## src/rtl/pcpi_issuer.sv

```systemverilog
// rtl/pcpi_issuer.sv - core-side PCPI initiator with timeout-based illegal instruction detection
//
// Purpose: takes one instruction from the core, presents it on the PCPI bus,
// waits for a co-processor result and hands it back on a valid/ready response
// port. If no co-processor claims the request (pcpi_busy) or answers
// (pcpi_ready) within TIMEOUT_CYCLES consecutive cycles, the request is
// flagged illegal.
//
// Ports:
//   clk, reset                      clock, synchronous active-high reset
//   req_valid/req_ready             core request handshake
//   req_insn/req_rs1/req_rs2        instruction and operands
//   resp_valid/resp_ready           core response handshake
//   resp_wr/resp_rd/resp_illegal    result write flag, value, illegal flag
//   pcpi_valid/insn/rs1/rs2         registered request to the co-processor
//   pcpi_wr/rd/ready/busy           co-processor result and status

module pcpi_issuer #(
   parameter  int TIMEOUT_CYCLES = 16,
   localparam int CNT_W          = $clog2(TIMEOUT_CYCLES + 1)
) (
   input  logic        clk,
   input  logic        reset,
   input  logic        req_valid,
   output logic        req_ready,
   input  logic [31:0] req_insn,
   input  logic [31:0] req_rs1,
   input  logic [31:0] req_rs2,
   output logic        resp_valid,
   input  logic        resp_ready,
   output logic        resp_wr,
   output logic [31:0] resp_rd,
   output logic        resp_illegal,
   output logic        pcpi_valid,
   output logic [31:0] pcpi_insn,
   output logic [31:0] pcpi_rs1,
   output logic [31:0] pcpi_rs2,
   input  logic        pcpi_wr,
   input  logic [31:0] pcpi_rd,
   input  logic        pcpi_ready,
   input  logic        pcpi_busy
);

   typedef enum logic [1:0] {
      ST_IDLE,
      ST_ISSUE,
      ST_RESP
   } state_t;

   localparam logic [CNT_W-1:0] CNT_LAST = CNT_W'(TIMEOUT_CYCLES - 1);

   state_t            state_q, state_d;
   logic [CNT_W-1:0]  cnt_q, cnt_d;
   logic              pcpi_valid_q, pcpi_valid_d;
   logic [31:0]       insn_q, insn_d;
   logic [31:0]       rs1_q, rs1_d;
   logic [31:0]       rs2_q, rs2_d;
   logic              resp_valid_q, resp_valid_d;
   logic              resp_wr_q, resp_wr_d;
   logic [31:0]       resp_rd_q, resp_rd_d;
   logic              resp_illegal_q, resp_illegal_d;

   always_ff @(posedge clk) begin
      if (reset) begin
         state_q        <= ST_IDLE;
         cnt_q          <= '0;
         pcpi_valid_q   <= 1'b0;
         insn_q         <= '0;
         rs1_q          <= '0;
         rs2_q          <= '0;
         resp_valid_q   <= 1'b0;
         resp_wr_q      <= 1'b0;
         resp_rd_q      <= '0;
         resp_illegal_q <= 1'b0;
      end else begin
         state_q        <= state_d;
         cnt_q          <= cnt_d;
         pcpi_valid_q   <= pcpi_valid_d;
         insn_q         <= insn_d;
         rs1_q          <= rs1_d;
         rs2_q          <= rs2_d;
         resp_valid_q   <= resp_valid_d;
         resp_wr_q      <= resp_wr_d;
         resp_rd_q      <= resp_rd_d;
         resp_illegal_q <= resp_illegal_d;
      end
   end

   always_comb begin
      state_d        = state_q;
      cnt_d          = cnt_q;
      pcpi_valid_d   = pcpi_valid_q;
      insn_d         = insn_q;
      rs1_d          = rs1_q;
      rs2_d          = rs2_q;
      resp_valid_d   = resp_valid_q;
      resp_wr_d      = resp_wr_q;
      resp_rd_d      = resp_rd_q;
      resp_illegal_d = resp_illegal_q;

      case (state_q)
         ST_IDLE: begin
            if (req_valid) begin
               insn_d       = req_insn;
               rs1_d        = req_rs1;
               rs2_d        = req_rs2;
               pcpi_valid_d = 1'b1;
               cnt_d        = '0;
               state_d      = ST_ISSUE;
            end
         end

         ST_ISSUE: begin
            // Priority: a result beats both busy and the timeout boundary.
            if (pcpi_ready) begin
               resp_wr_d      = pcpi_wr;
               resp_rd_d      = pcpi_wr ? pcpi_rd : 32'd0;
               resp_illegal_d = 1'b0;
               resp_valid_d   = 1'b1;
               pcpi_valid_d   = 1'b0;
               state_d        = ST_RESP;
            end else if (pcpi_busy) begin
               // A claimed request may take arbitrarily long; only silence counts.
               cnt_d = '0;
            end else if (cnt_q == CNT_LAST) begin
               resp_wr_d      = 1'b0;
               resp_rd_d      = 32'd0;
               resp_illegal_d = 1'b1;
               resp_valid_d   = 1'b1;
               pcpi_valid_d   = 1'b0;
               state_d        = ST_RESP;
            end else begin
               cnt_d = cnt_q + CNT_W'(1);
            end
         end

         ST_RESP: begin
            if (resp_ready) begin
               resp_valid_d = 1'b0;
               state_d      = ST_IDLE;
            end
         end

         default: begin
            state_d = ST_IDLE;
         end
      endcase
   end

   assign req_ready    = (state_q == ST_IDLE);
   assign pcpi_valid   = pcpi_valid_q;
   assign pcpi_insn    = insn_q;
   assign pcpi_rs1     = rs1_q;
   assign pcpi_rs2     = rs2_q;
   assign resp_valid   = resp_valid_q;
   assign resp_wr      = resp_wr_q;
   assign resp_rd      = resp_rd_q;
   assign resp_illegal = resp_illegal_q;

endmodule

```

## config.mk

```make
export PLATFORM = ihp-sg13g2
export DESIGN_NAME = pcpi_issuer
export DESIGN_NICKNAME = d
export VERILOG_FILES = /design/src/rtl/pcpi_issuer.sv
export SDC_FILE = /design/constraint.sdc
export NUM_CORES = 1
export LEC_CHECK = 0
export ABC_AREA = 1
export BUFFER_PORTS_ARGS = -buffer_cell sg13g2_buf_4
export CAP_MARGIN = 25
export CORE_MARGIN = 20
export CORE_UTILIZATION = 49
export DETAILED_ROUTE_END_ITERATION = 8
export PLACE_DENSITY = 0.9
export SYNTH_ARGS = -nofsm -noshare
export SYNTH_HDL_FRONTEND = slang
export SYNTH_SLANG_ARGS = --single-unit
```

## constraint.sdc

```tcl
create_clock -name clk -period 1.1 [get_ports clk]
set_input_delay 0.275 -clock clk [delete_from_list [all_inputs] [get_ports clk]]
set_output_delay 0.275 -clock clk [all_outputs]
set_load 0.005 [all_outputs]
```

## Word level (Yosys, flattened, before mapping)

Index checks and enable logic that the tools add are counted.

| storage, ports and cells | value |
|---|---|
| input bits | 135 |
| logic and storage cells | 58 |
| bits in registers | 139 |
| output and inout bits | 133 |

| operators by class | value |
|---|---|
| multiplexer cells | 27 |
| equality and inequality tests | 10 |
| add/sub/neg operators | 1 |
| reductions and logical operators | 10 |

Operators with widths:

| kind | count |
|---|---|
| $mux 32 | 4 |
| $mux 5 | 4 |
| $reduce_and 4->1 | 4 |
| $mux 1 | 10 |
| $mux 2 | 5 |
| $pmux 5 s2 | 1 |
| $ne 3x3->1 const B | 3 |
| $ne 2x2->1 const B | 4 |
| $pmux 2 s3 | 1 |
| $reduce_bool 2->1 | 3 |
| $add 5x1->5 const B | 1 |
| $eq 5x4->1 const B | 1 |
| $pmux 1 s2 | 2 |
| $reduce_and 3->1 | 1 |
| $eq 2x1->1 const B | 1 |
| $eq 2x2->1 const B | 1 |
| $logic_not 2->1 | 1 |
| $reduce_and 2->1 | 1 |

## Longest topological paths before layout

Gate-level depths: netlist (run 1).

| depth | value |
|---|---|
| depth after elaboration | 5 |
| gate-level depth with buffers | 9 |
| depth with buffers taken out | 8 |

## Worst setup path before layout (run 1)

No wires, ideal clock.

| timing path | value |
|---|---|
| path kind | register -> register |
| start | reg cnt_q[1] |
| end | reg resp_rd_q[24] (netlist: resp_rd[24]) |
| path buffers | 2 |
| period minus slack after synthesis | 0.893 ns |
| data required time | 0.974 ns |
| arrival time | 0.767 ns |
| setup slack | 0.207 ns |
| cell stages (with the launch flop) | 10 |
| setup time | 0.126 ns |
| path through | dfrbpq_1 > nand2_2 > nor2b_2 > nand3_1 > nand2_1 > nand2_1 > buf_4 > buf_4 > nand2_1 > a21oi_1 |

| on the way | value |
|---|---|
| cells in the longest elaborated chain, start to end | 3 |

Ends and longest elaborated chain:

| item | line | RTL |
|---|---|---|
| start: declaration | 53 | `logic [CNT_W-1:0] cnt_q, cnt_d;` |
| start signal: assignment | 77 | `cnt_q <= cnt_d;` |
| $eq 5x4->1 | 125 | `end else if (cnt_q == CNT_LAST) begin` |
| $reduce_bool 2->1 (no source line) | - |  |
| $reduce_and 3->1 (no source line) | - |  |
| end signal: assignment | 84 | `resp_rd_q <= resp_rd_d;` |
| end: declaration | 60 | `logic [31:0] resp_rd_q, resp_rd_d;` |

No other way between the ends.
A chain may end at the register's enable or synchronous reset.

## Final worst setup path (run 1)

| timing path | value |
|---|---|
| start | reg state_q[1] |
| end | reg resp_rd_q[15] (netlist: resp_rd[15]) |

| on the way | value |
|---|---|
| cells in the longest elaborated chain, start to end | 2 |

Ends and longest elaborated chain:

| item | line | RTL |
|---|---|---|
| start: declaration | 52 | `state_t state_q, state_d;` |
| start signal: assignment | 76 | `state_q <= state_d;` |
| $eq 2x1->1 | 101 | `case (state_q)` |
| $reduce_and 3->1 (no source line) | - |  |

No other way between the ends.

==> flow_metrics.env, run 1 <==
export IMPL_required_ps=1340
export IMPL_holdWs_ps=61.11
export IMPL_rows=38
export IMPL_worstHoldPathType="input port to flip-flop"
export IMPL_synthSimpleGateAreaFrac_pct=7.515
export IMPL_hpwlAfterDp_um=24040
export IMPL_crit_path_end_kind="flip-flop"
export IMPL_muxShareOfSynthArea_pct=0
export IMPL_fin_crit_sh_pct=96.34
export IMPL_cts_tree="built"
export IMPL_ys_ff_latch=139
export IMPL_synth_compound_area_share_pct=19.75
export IMPL_path_cells="nand2b_1 -> inv_2 -> and3_2 -> buf_1 -> buf_1 -> nand2_1 -> a21oi_1"
export IMPL_hold_viol_final=0
export IMPL_dieArea_um2=35500
export IMPL_track_usage_pct=11.96
export IMPL_start_util_pct=50.82
export IMPL_synth_comb_area_leader="compound AO/OA/AOI/OAI gates"
export IMPL_drv_fanout=1
export IMPL_ant_nets=0
export IMPL_cts_htree_levels=5
export IMPL_fp_dieW_um=188.4
export IMPL_globalplace_congestion=0.6202
export IMPL_gr_total_overflow=0
export IMPL_grt_max_degree=17
export IMPL_crit_fanout=7
export IMPL_critical_path_class="flip-flop to flip-flop"
export IMPL_clock_sinks=139
export IMPL_leakage_nw=402.1
export IMPL_drive_gt1_share_pct=32.98
export IMPL_synth_area_leaders="dfrbpq_1 63%, a21oi_1 11%, o21ai_1 8.3%"
export IMPL_total_power_w=0.01511
export IMPL_yosys_area_top_type_share_pct=63.10
export IMPL_ys_seq_area_share_pct=63.10
export IMPL_core_um2=21240
export IMPL_io_pins=268
export IMPL_worst_slew_pin_slew_ps=181.2
export IMPL_fin_skew_ps=10.23
export IMPL_maxCapViolCount=0
export IMPL_max_freq_mhz=943.6
export IMPL_die_h_um=188.4
export IMPL_syn_area_um2=10790
export IMPL_synth_common_cells="139 x dfrbpq_1, 136 x a21oi_1, 103 x inv_1, 99 x o21ai_1, 79 x nand2_1"
export IMPL_synthToLayoutAreaGrowth_pct=64.29
export IMPL_vias=6083
export IMPL_ff_latch_area_um2=6817
export IMPL_syn_inst=631
export IMPL_io_buffers=267
export IMPL_viasPerCell=5.350
export IMPL_setup_violations=0
export IMPL_cts_root_buf="buf_8"
export IMPL_taps=0
export IMPL_synth_xor_area_share_pct=0.1345
export IMPL_clk_latency_ps=370
export IMPL_min_period_ps=1060
export IMPL_firstDrtPassIters=5
export IMPL_relSlewSlack_pct=92.77
export IMPL_drc_errors=0
export IMPL_cts_buffers_inserted=49
export IMPL_yosysWarnings=1
export IMPL_cpMostUsedCell="buf_1"
export IMPL_clockBufferDepth=3
export IMPL_fill_cells=735
export IMPL_status="complete, but fails checks"
export IMPL_wl_um=32780
export IMPL_synthFlopType="dfrbpq_1"
export IMPL_final_nets=1263
export IMPL_start_kind="flip-flop"
export IMPL_multi_input_area_um2=2968
export IMPL_vdd_drop_max_mv=7.606
export IMPL_p_per_area_nw_per_um2=852.5
export IMPL_antenna_found_initial=0
export IMPL_slew_violations=0
export IMPL_violations="fanout limit"
export IMPL_critPathSlowestCell="and3_2"
export IMPL_synthDistinctLibCells=19
export IMPL_grt_pass1_vias=5976
export IMPL_yosysMostFrequentCell="dfrbpq_1"
export IMPL_grt_pass1_wl_um=47020
export IMPL_hold_buffers=0
export IMPL_arrival_ps=1300
export IMPL_dr_first_iter_drc_count=459
export IMPL_cts_clk_slew_worst_paths_ps=20
export IMPL_post_drt_wl_per_cell_um=28.83
export IMPL_yosys_area_top_type="dfrbpq_1"
export IMPL_slowest_delay_ps=220
export IMPL_syn_avg_cell_area_um2=17.10
export IMPL_num_antenna_cells=0
==> sequential cells by signal (all words and copies together) (netlist names), 2 cells and up <==
register / count
state_q: 2
resp_rd: 32
cnt_q: 5
pcpi_insn: 32
pcpi_rs1: 32
pcpi_rs2: 32
==> report_power, final <==
part           total [W]  internal, W  switching [W]
clock            0.00625      0.00434        0.00192
sequential       0.00742      0.00728       0.000143
combinational    0.00144     0.000779       0.000662
==> worst paths after layout <==
kind | to | startpoint | cells after the start | slack (ps)
hold reg to reg | pcpi_rs2[11] | pcpi_rs2[11] | 2 | 290
setup reg to reg | resp_rd[15] | state_q[1] | 7 | 40
hold / removal | resp_rd[14] | reset | 2 | 60
setup / recovery | resp_rd[15] | state_q[1] | 7 | 40
==> per-stage QoR <==
| stage | utilization, % | setup WS [ps] | cell area, um2 | cells | TNS, ps |
|---|---|---|---|---|---|
| floorplan | - | 207.0 | 11790 | 769 | 0 |
| global placement | 75.57 | 53.93 | 16050 | 1067 | 0 |
| detailed placement | 75.57 | 4.735 | 16050 | 1067 | 0 |
| CTS | 83.00 | 1.589 | 17630 | 1127 | 0 |
| global route | 83.49 | -9.294 | 17730 | 1137 | -40.04 |
| finish | 83.49 | 40.22 | 17730 | 1137 | 0 |
==> area by class of cell <==
cell class	count	share of cell area, %
clock buffer	49	8.483
clock inverter	11	0.3377
inverter	103	3.172
multi-input combinational	342	16.74
sequential	139	38.45
tie	139	5.690
timing repair buffer	354	27.13
==> layer usage <==
| metal | global-route usage (%) | wire, um | vias up | share of wire, % |
|---|---|---|---|---|
| Metal3 | 16.60 | 12930 | 200 | 39 |
| Metal2 | 32.92 | 18490 | 2870 | 56 |
| Metal4 | 0.2381 | 1357 | 0 | 4.1 |
| Metal1 | - | - | 3013 | - |
| Metal5 | 0 | 0 | - | 0 |
==> critical path: cells and delay by family, from the launching register on <==
family	cells	cell delay [ps]
and+or+nand+nor	3	410
buffers and inverters	3	240
DFF	1	190
AOI/OAI and AO/OA	1	100
==> kinds of logic after synthesis <==
logic type | Yosys count
buffers and inverters | 149
XOR/XNOR | 1
flip-flops | 139
AND/OR/NAND/NOR | 106
AO/OA/AOI/OAI | 235
other | 1
==> cell usage in the layout, fill, tap and decap left out, drive strengths merged <==
cell,count
a21oi,136
and3,1
buf,403
dfrbpq,139
inv,114
nand2,81
nand2b,2
nand3,7
nand3b,1
nor2,12
nor2b,2
o21ai,99
tiehi,139
xor2,1
==> repair_timing <==
action,CTS,global route
pin swaps,1,4
resized for setup,5,10
setup endpoints to repair,8,40
setup buffers,0,10
(Power assumes the default switching activity.)
==> run 2: changes to the inputs <==
Settings changed: GPL_TIMING_DRIVEN set to 0, PLACE_DENSITY 0.9 to 0.82.
==> flow_metrics.env, run 2 (synthesized netlist as in run 1, its figures left out) <==
export IMPL_drt_metal2_wl_um=18460
export IMPL_max_freq_mhz=864.3
export IMPL_rows=38
export IMPL_min_period_ps=1157
export IMPL_vdd_drop_max_mv=20.29
export IMPL_vias=6112
export IMPL_grt_pass1_vias=6004
export IMPL_drive_gt1_share_pct=37.49
export IMPL_relSlewSlack_pct=89.38
export IMPL_cts_tree="built"
export IMPL_r2r_cells=12
export IMPL_taps=0
export IMPL_drc_errors=0
export IMPL_ff_latch_area_um2=6819
export IMPL_seq_power_share_pct=48.9
export IMPL_slew_violations=0
export IMPL_multi_input_area_um2=3206
export IMPL_gr_total_overflow=0
export IMPL_num_antenna_cells=0
export IMPL_path_cells="nand2_2 -> buf_1 -> nor2b_2 -> nand3_1 -> nand2_1 -> nand2_2 -> buf_8 -> buf_16 -> buf_16 -> buf_16 -> nand2_2 -> a21oi_2"
export IMPL_p_switching_w=0.002701
export IMPL_critPathSlowestCell="dfrbpq_2"
export IMPL_wl_um=33950
export IMPL_start_kind="flip-flop"
export IMPL_cp_depth=12
export IMPL_setup_tns_ps=-904.8
export IMPL_maxCapViolCount=0
export IMPL_core_um2=21240
export IMPL_combPwrFrac_pct=10.4
export IMPL_wl_metal3_um=14030
export IMPL_arrival_ps=1390
export IMPL_clkPwrFrac_pct=40.8
export IMPL_globalplace_congestion=0.6129
export IMPL_fin_skew_ps=8.109
export IMPL_path_delay_family="buffers and inverters"
export IMPL_post_drt_wl_per_cell_um=29.19
export IMPL_leakage_nw=368.1
export IMPL_hpwlAfterDp_um=23990
export IMPL_p_per_area_nw_per_um2=822.0
export IMPL_crit_fanout=8
export IMPL_clock_sinks=139
export IMPL_clockBufferDepth=3
export IMPL_firstDrtPassIters=5
export IMPL_clk_latency_ps=370
export IMPL_hold_viol_final=0
export IMPL_antenna_found_initial=0
export IMPL_fin_crit_sh_pct=105.2
export IMPL_cts_htree_levels=5
export IMPL_hold_buffers=0
export IMPL_min_path_cells=3
export IMPL_synthToLayoutAreaGrowth_pct=71.05
export IMPL_cts_buffers_inserted=49
export IMPL_cts_clk_slew_worst_paths_ps=30
export IMPL_grt_pass1_wl_um=45600
export IMPL_crit_buf_inv=5
export IMPL_switching_share_pct=17.80
export IMPL_drv_fanout=1
export IMPL_rsz0062_at_grt="true"
export IMPL_ant_nets=0
export IMPL_crit_path_end_kind="flip-flop"
export IMPL_final_nets=1289
export IMPL_die_h_um=188.4
export IMPL_fp_dieW_um=188.4
export IMPL_cts_root_buf="buf_8"
export IMPL_io_pins=268
export IMPL_status="complete, but fails checks"
export IMPL_worstHoldPathType="input port to flip-flop"
export IMPL_viasPerCell=5.255
export IMPL_violations="fanout limit, setup timing"
export IMPL_setup_ws_ps=-56.96
export IMPL_dr_first_iter_drc_count=398
export IMPL_track_usage_pct=11.50
export IMPL_critical_path_class="flip-flop to flip-flop"
export IMPL_dp_worst_setup_slack_ps=-439.6
export IMPL_grt_max_degree=17
export IMPL_slowest_delay_ps=190
export IMPL_final_cell_mix="276 x buf_4, 139 x tiehi, 134 x dfrbpq_1"
export IMPL_setup_violations=25
export IMPL_fill_cells=706
export IMPL_start_util_pct=50.82
export IMPL_p_int_w=0.01247
export IMPL_required_ps=1330
export IMPL_wl_metal4_um=1450
export IMPL_dieArea_um2=35500
export IMPL_io_buffers=266
export IMPL_worst_slew_pin_slew_ps=266.2
export IMPL_layout_commonest_cell="buf_4"
==> run 2: cell count changes in the layout (fill, tap and decap cells not counted), moves of 7 or more <==
cell / delta
buf_4: -7
nand2_1: -28
buf_16: +7
nand2_2: +28
a21oi_1: -22
buf_1: +19
a21oi_2: +22
==> run 2: power groups by stage <==
stage | combinational, W | clock [W] | sequential, W
2_1_floorplan | 0.000453 | 0 | 0.00743
3_3_place_gp | 0.00127 | 0 | 0.00744
3_5_place_dp | 0.00134 | 0 | 0.00745
4_1_cts | 0.00142 | 0.00616 | 0.00741
5_1_grt | 0.00169 | 0.00645 | 0.00743
6_report | 0.00157 | 0.00619 | 0.00741
==> run 2: layout make-up <==
cell class	count	share of cell area (%)
timing repair buffer	334	25.29
buffer	46	3.420
sequential	139	36.94
tie	139	5.465
clock inverter	11	0.3244
clock buffer	49	8.148
inverter	103	3.047
multi-input combinational	342	17.37
==> run 2: stage by stage <==
stage | cells | area [um2] | total power (W) | hold WS [ps] | util (%)
floorplan | 769 | 11790 | 0.007881 | 272.7 | -
global placement | 1035 | 15650 | 0.008707 | 277.5 | 73.72
detailed placement | 1078 | 15970 | 0.008797 | 280.7 | 75.19
CTS | 1157 | 17870 | 0.01499 | 75.12 | 84.17
global route | 1163 | 18460 | 0.01558 | 63.72 | 86.93
finish | 1163 | 18460 | 0.01517 | 87.06 | 86.93
==> run 2: worst paths after layout <==
kind,from,endpoint,slack (ps)
worst min-delay path,pcpi_rd[2],resp_rd[2],90
worst min register to register,pcpi_rs1[23],pcpi_rs1[23],290
worst max register to register,cnt_q[0],resp_rd[18],-60
worst max-delay path,cnt_q[0],resp_rd[18],-60
==> run 2: repair_timing <==
item,in CTS,in global routing
resized for setup,52,81
setup buffers,24,12
setup endpoints to repair,114,85
pin swaps,10,23
hold endpoints to repair,0,0
==> run 2: worst min-delay path: stages <==
cell	delay (ps)
buf_4	60
nand2_1	30
a21oi_1	50
==> run 2: metal layers <==
layer,part of all wire (%),global-route usage (%),up-vias
Metal5,0.027,0,-
Metal2,54,29.50,2875
Metal4,4.3,0.05013,2
Metal3,41,17.79,170
Metal1,-,-,3065
==> run 3: changes to the inputs <==
Settings changed: HOLD_SLACK_MARGIN set to 0.05, PLACE_DENSITY 0.82 to unset, PLACE_DENSITY_LB_ADDON set to 0.25.
==> flow_metrics.env, run 3 (synthesized netlist as in run 1, its figures left out) <==
export IMPL_fp_dieW_um=188.4
export IMPL_status="complete, but fails checks"
export IMPL_rsz0062_at_grt="true"
export IMPL_post_drt_wl_per_cell_um=27.77
export IMPL_ant_nets=0
export IMPL_drv_fanout=1
export IMPL_hold_buffers=0
export IMPL_viasPerCell=5.227
export IMPL_drc_errors=0
export IMPL_antenna_found_initial=0
export IMPL_dp_cells=1078
export IMPL_dr_first_iter_drc_count=395
export IMPL_taps=0
export IMPL_track_usage_pct=11.39
export IMPL_die_h_um=188.4
export IMPL_grt_max_degree=17
export IMPL_cts_tree="built"
export IMPL_vdd_drop_max_mv=11.63
export IMPL_globalplace_congestion=0.6227
export IMPL_hpwlAfterDp_um=23350
export IMPL_cts_htree_levels=5
export IMPL_critical_path_class="flip-flop to flip-flop"
export IMPL_min_period_ps=1139
export IMPL_holdWs_ps=86.27
export IMPL_hold_viol_final=0
export IMPL_cts_root_buf="buf_8"
export IMPL_clk_latency_ps=370
export IMPL_max_freq_mhz=878.2
export IMPL_final_nets=1281
export IMPL_drive_gt1_share_pct=36.36
export IMPL_fin_skew_ps=6.091
export IMPL_core_um2=21240
export IMPL_gr_total_overflow=0
export IMPL_synthToLayoutAreaGrowth_pct=70.44
export IMPL_violations="fanout limit, setup timing"
export IMPL_worst_slew_pin_slew_ps=225.3
export IMPL_fin_util_pct=86.62
export IMPL_relSlewSlack_pct=91.01
export IMPL_cts_clk_slew_worst_paths_ps=20
export IMPL_start_kind="flip-flop"
export IMPL_clock_sinks=139
export IMPL_clockBufferDepth=3
export IMPL_dp_worst_setup_slack_ps=-432.3
export IMPL_final_cell_mix="280 x buf_4, 139 x tiehi, 134 x dfrbpq_1"
export IMPL_crit_fanout=5
export IMPL_fin_crit_sh_pct=103.5
export IMPL_grt_pass1_vias=5877
export IMPL_cts_buffers_inserted=49
export IMPL_start_util_pct=50.82
export IMPL_setup_ws_ps=-38.69
export IMPL_required_ps=1330
export IMPL_rows=38
export IMPL_layout_cells_non_filler=1155
export IMPL_worstHoldPathType="input port to flip-flop"
export IMPL_setup_violations=2
export IMPL_vias=6037
export IMPL_wl_um=32070
export IMPL_io_buffers=266
export IMPL_io_pins=268
export IMPL_p_per_area_nw_per_um2=823.0
export IMPL_grt_pass1_wl_um=45050
export IMPL_slew_violations=0
export IMPL_layout_commonest_cell="buf_4"
export IMPL_maxCapViolCount=0
export IMPL_num_antenna_cells=0
export IMPL_arrival_ps=1370
export IMPL_leakage_nw=378.2
export IMPL_firstDrtPassIters=5
export IMPL_crit_path_end_kind="flip-flop"
export IMPL_dieArea_um2=35500
==> run 3: layer usage <==
layer   global-route usage, %  vias to the layer above  wire length, um
Metal1                      -                     3059                -
Metal2                  30.36                     2754            18010
Metal3                  16.61                      222            12780
Metal4                 0.2005                        2             1285
Metal5                      0                        -                2
==> run 3: stage by stage <==
| stage | total power, W | cell area (um2) | setup TNS (ps) |
|---|---|---|---|
| after floorplan | 0.007881 | 11790 | 0 |
| after CTS | 0.01501 | 17730 | 0 |
| after global routing | 0.01558 | 18390 | -594.5 |
| after detailed placement | 0.008792 | 15970 | -38530 |
| final | 0.01514 | 18390 | -76.45 |
| after global placement | 0.008699 | 15650 | -1010 |
==> run 3: what timing repair did <==
action	4_1_cts	5_1_grt
setup buffers	4	14
gates resized for setup	45	82
endpoints found under the setup margin	110	93
pin swaps	1	26
==> run 3: cell type report <==
class | count | area, um2
Sequential cell | 139 | 6819
Timing Repair Buffer | 326 | 4654
Multi-Input combinational cell | 342 | 3157
Fill cell | 678 | 2841
Clock buffer | 49 | 1504
Tie cell | 139 | 1009
Buffer | 46 | 629.6
Inverter | 103 | 562.5
Clock inverter | 11 | 59.88
==> run 3: power breakdown <==
group / switching (W) / internal (W)
Sequential: 0.000132 / 0.00728
Combinational: 0.000696 / 0.000864
Clock: 0.00183 / 0.00433
==> run 3: worst paths after layout <==
path                                    start       endpoint  slack, ps  cells after the start
worst max-delay path               state_q[1]       cnt_q[1]        -40                      7
worst min-delay path              pcpi_rd[21]    resp_rd[21]         90                      3
worst max register to register     state_q[1]       cnt_q[1]        -40                      7
worst min register to register  pcpi_insn[25]  pcpi_insn[25]        290                      2
==> run 3: worst max-delay path, stage by stage (launching register included) <==
cell and delay (ps):
dfrbpq_2 200, nand2b_2 140, buf_1 120, nor2_2 150
nand3_1 190, nand2_2 70, nand2_1 70, nor2_1 70
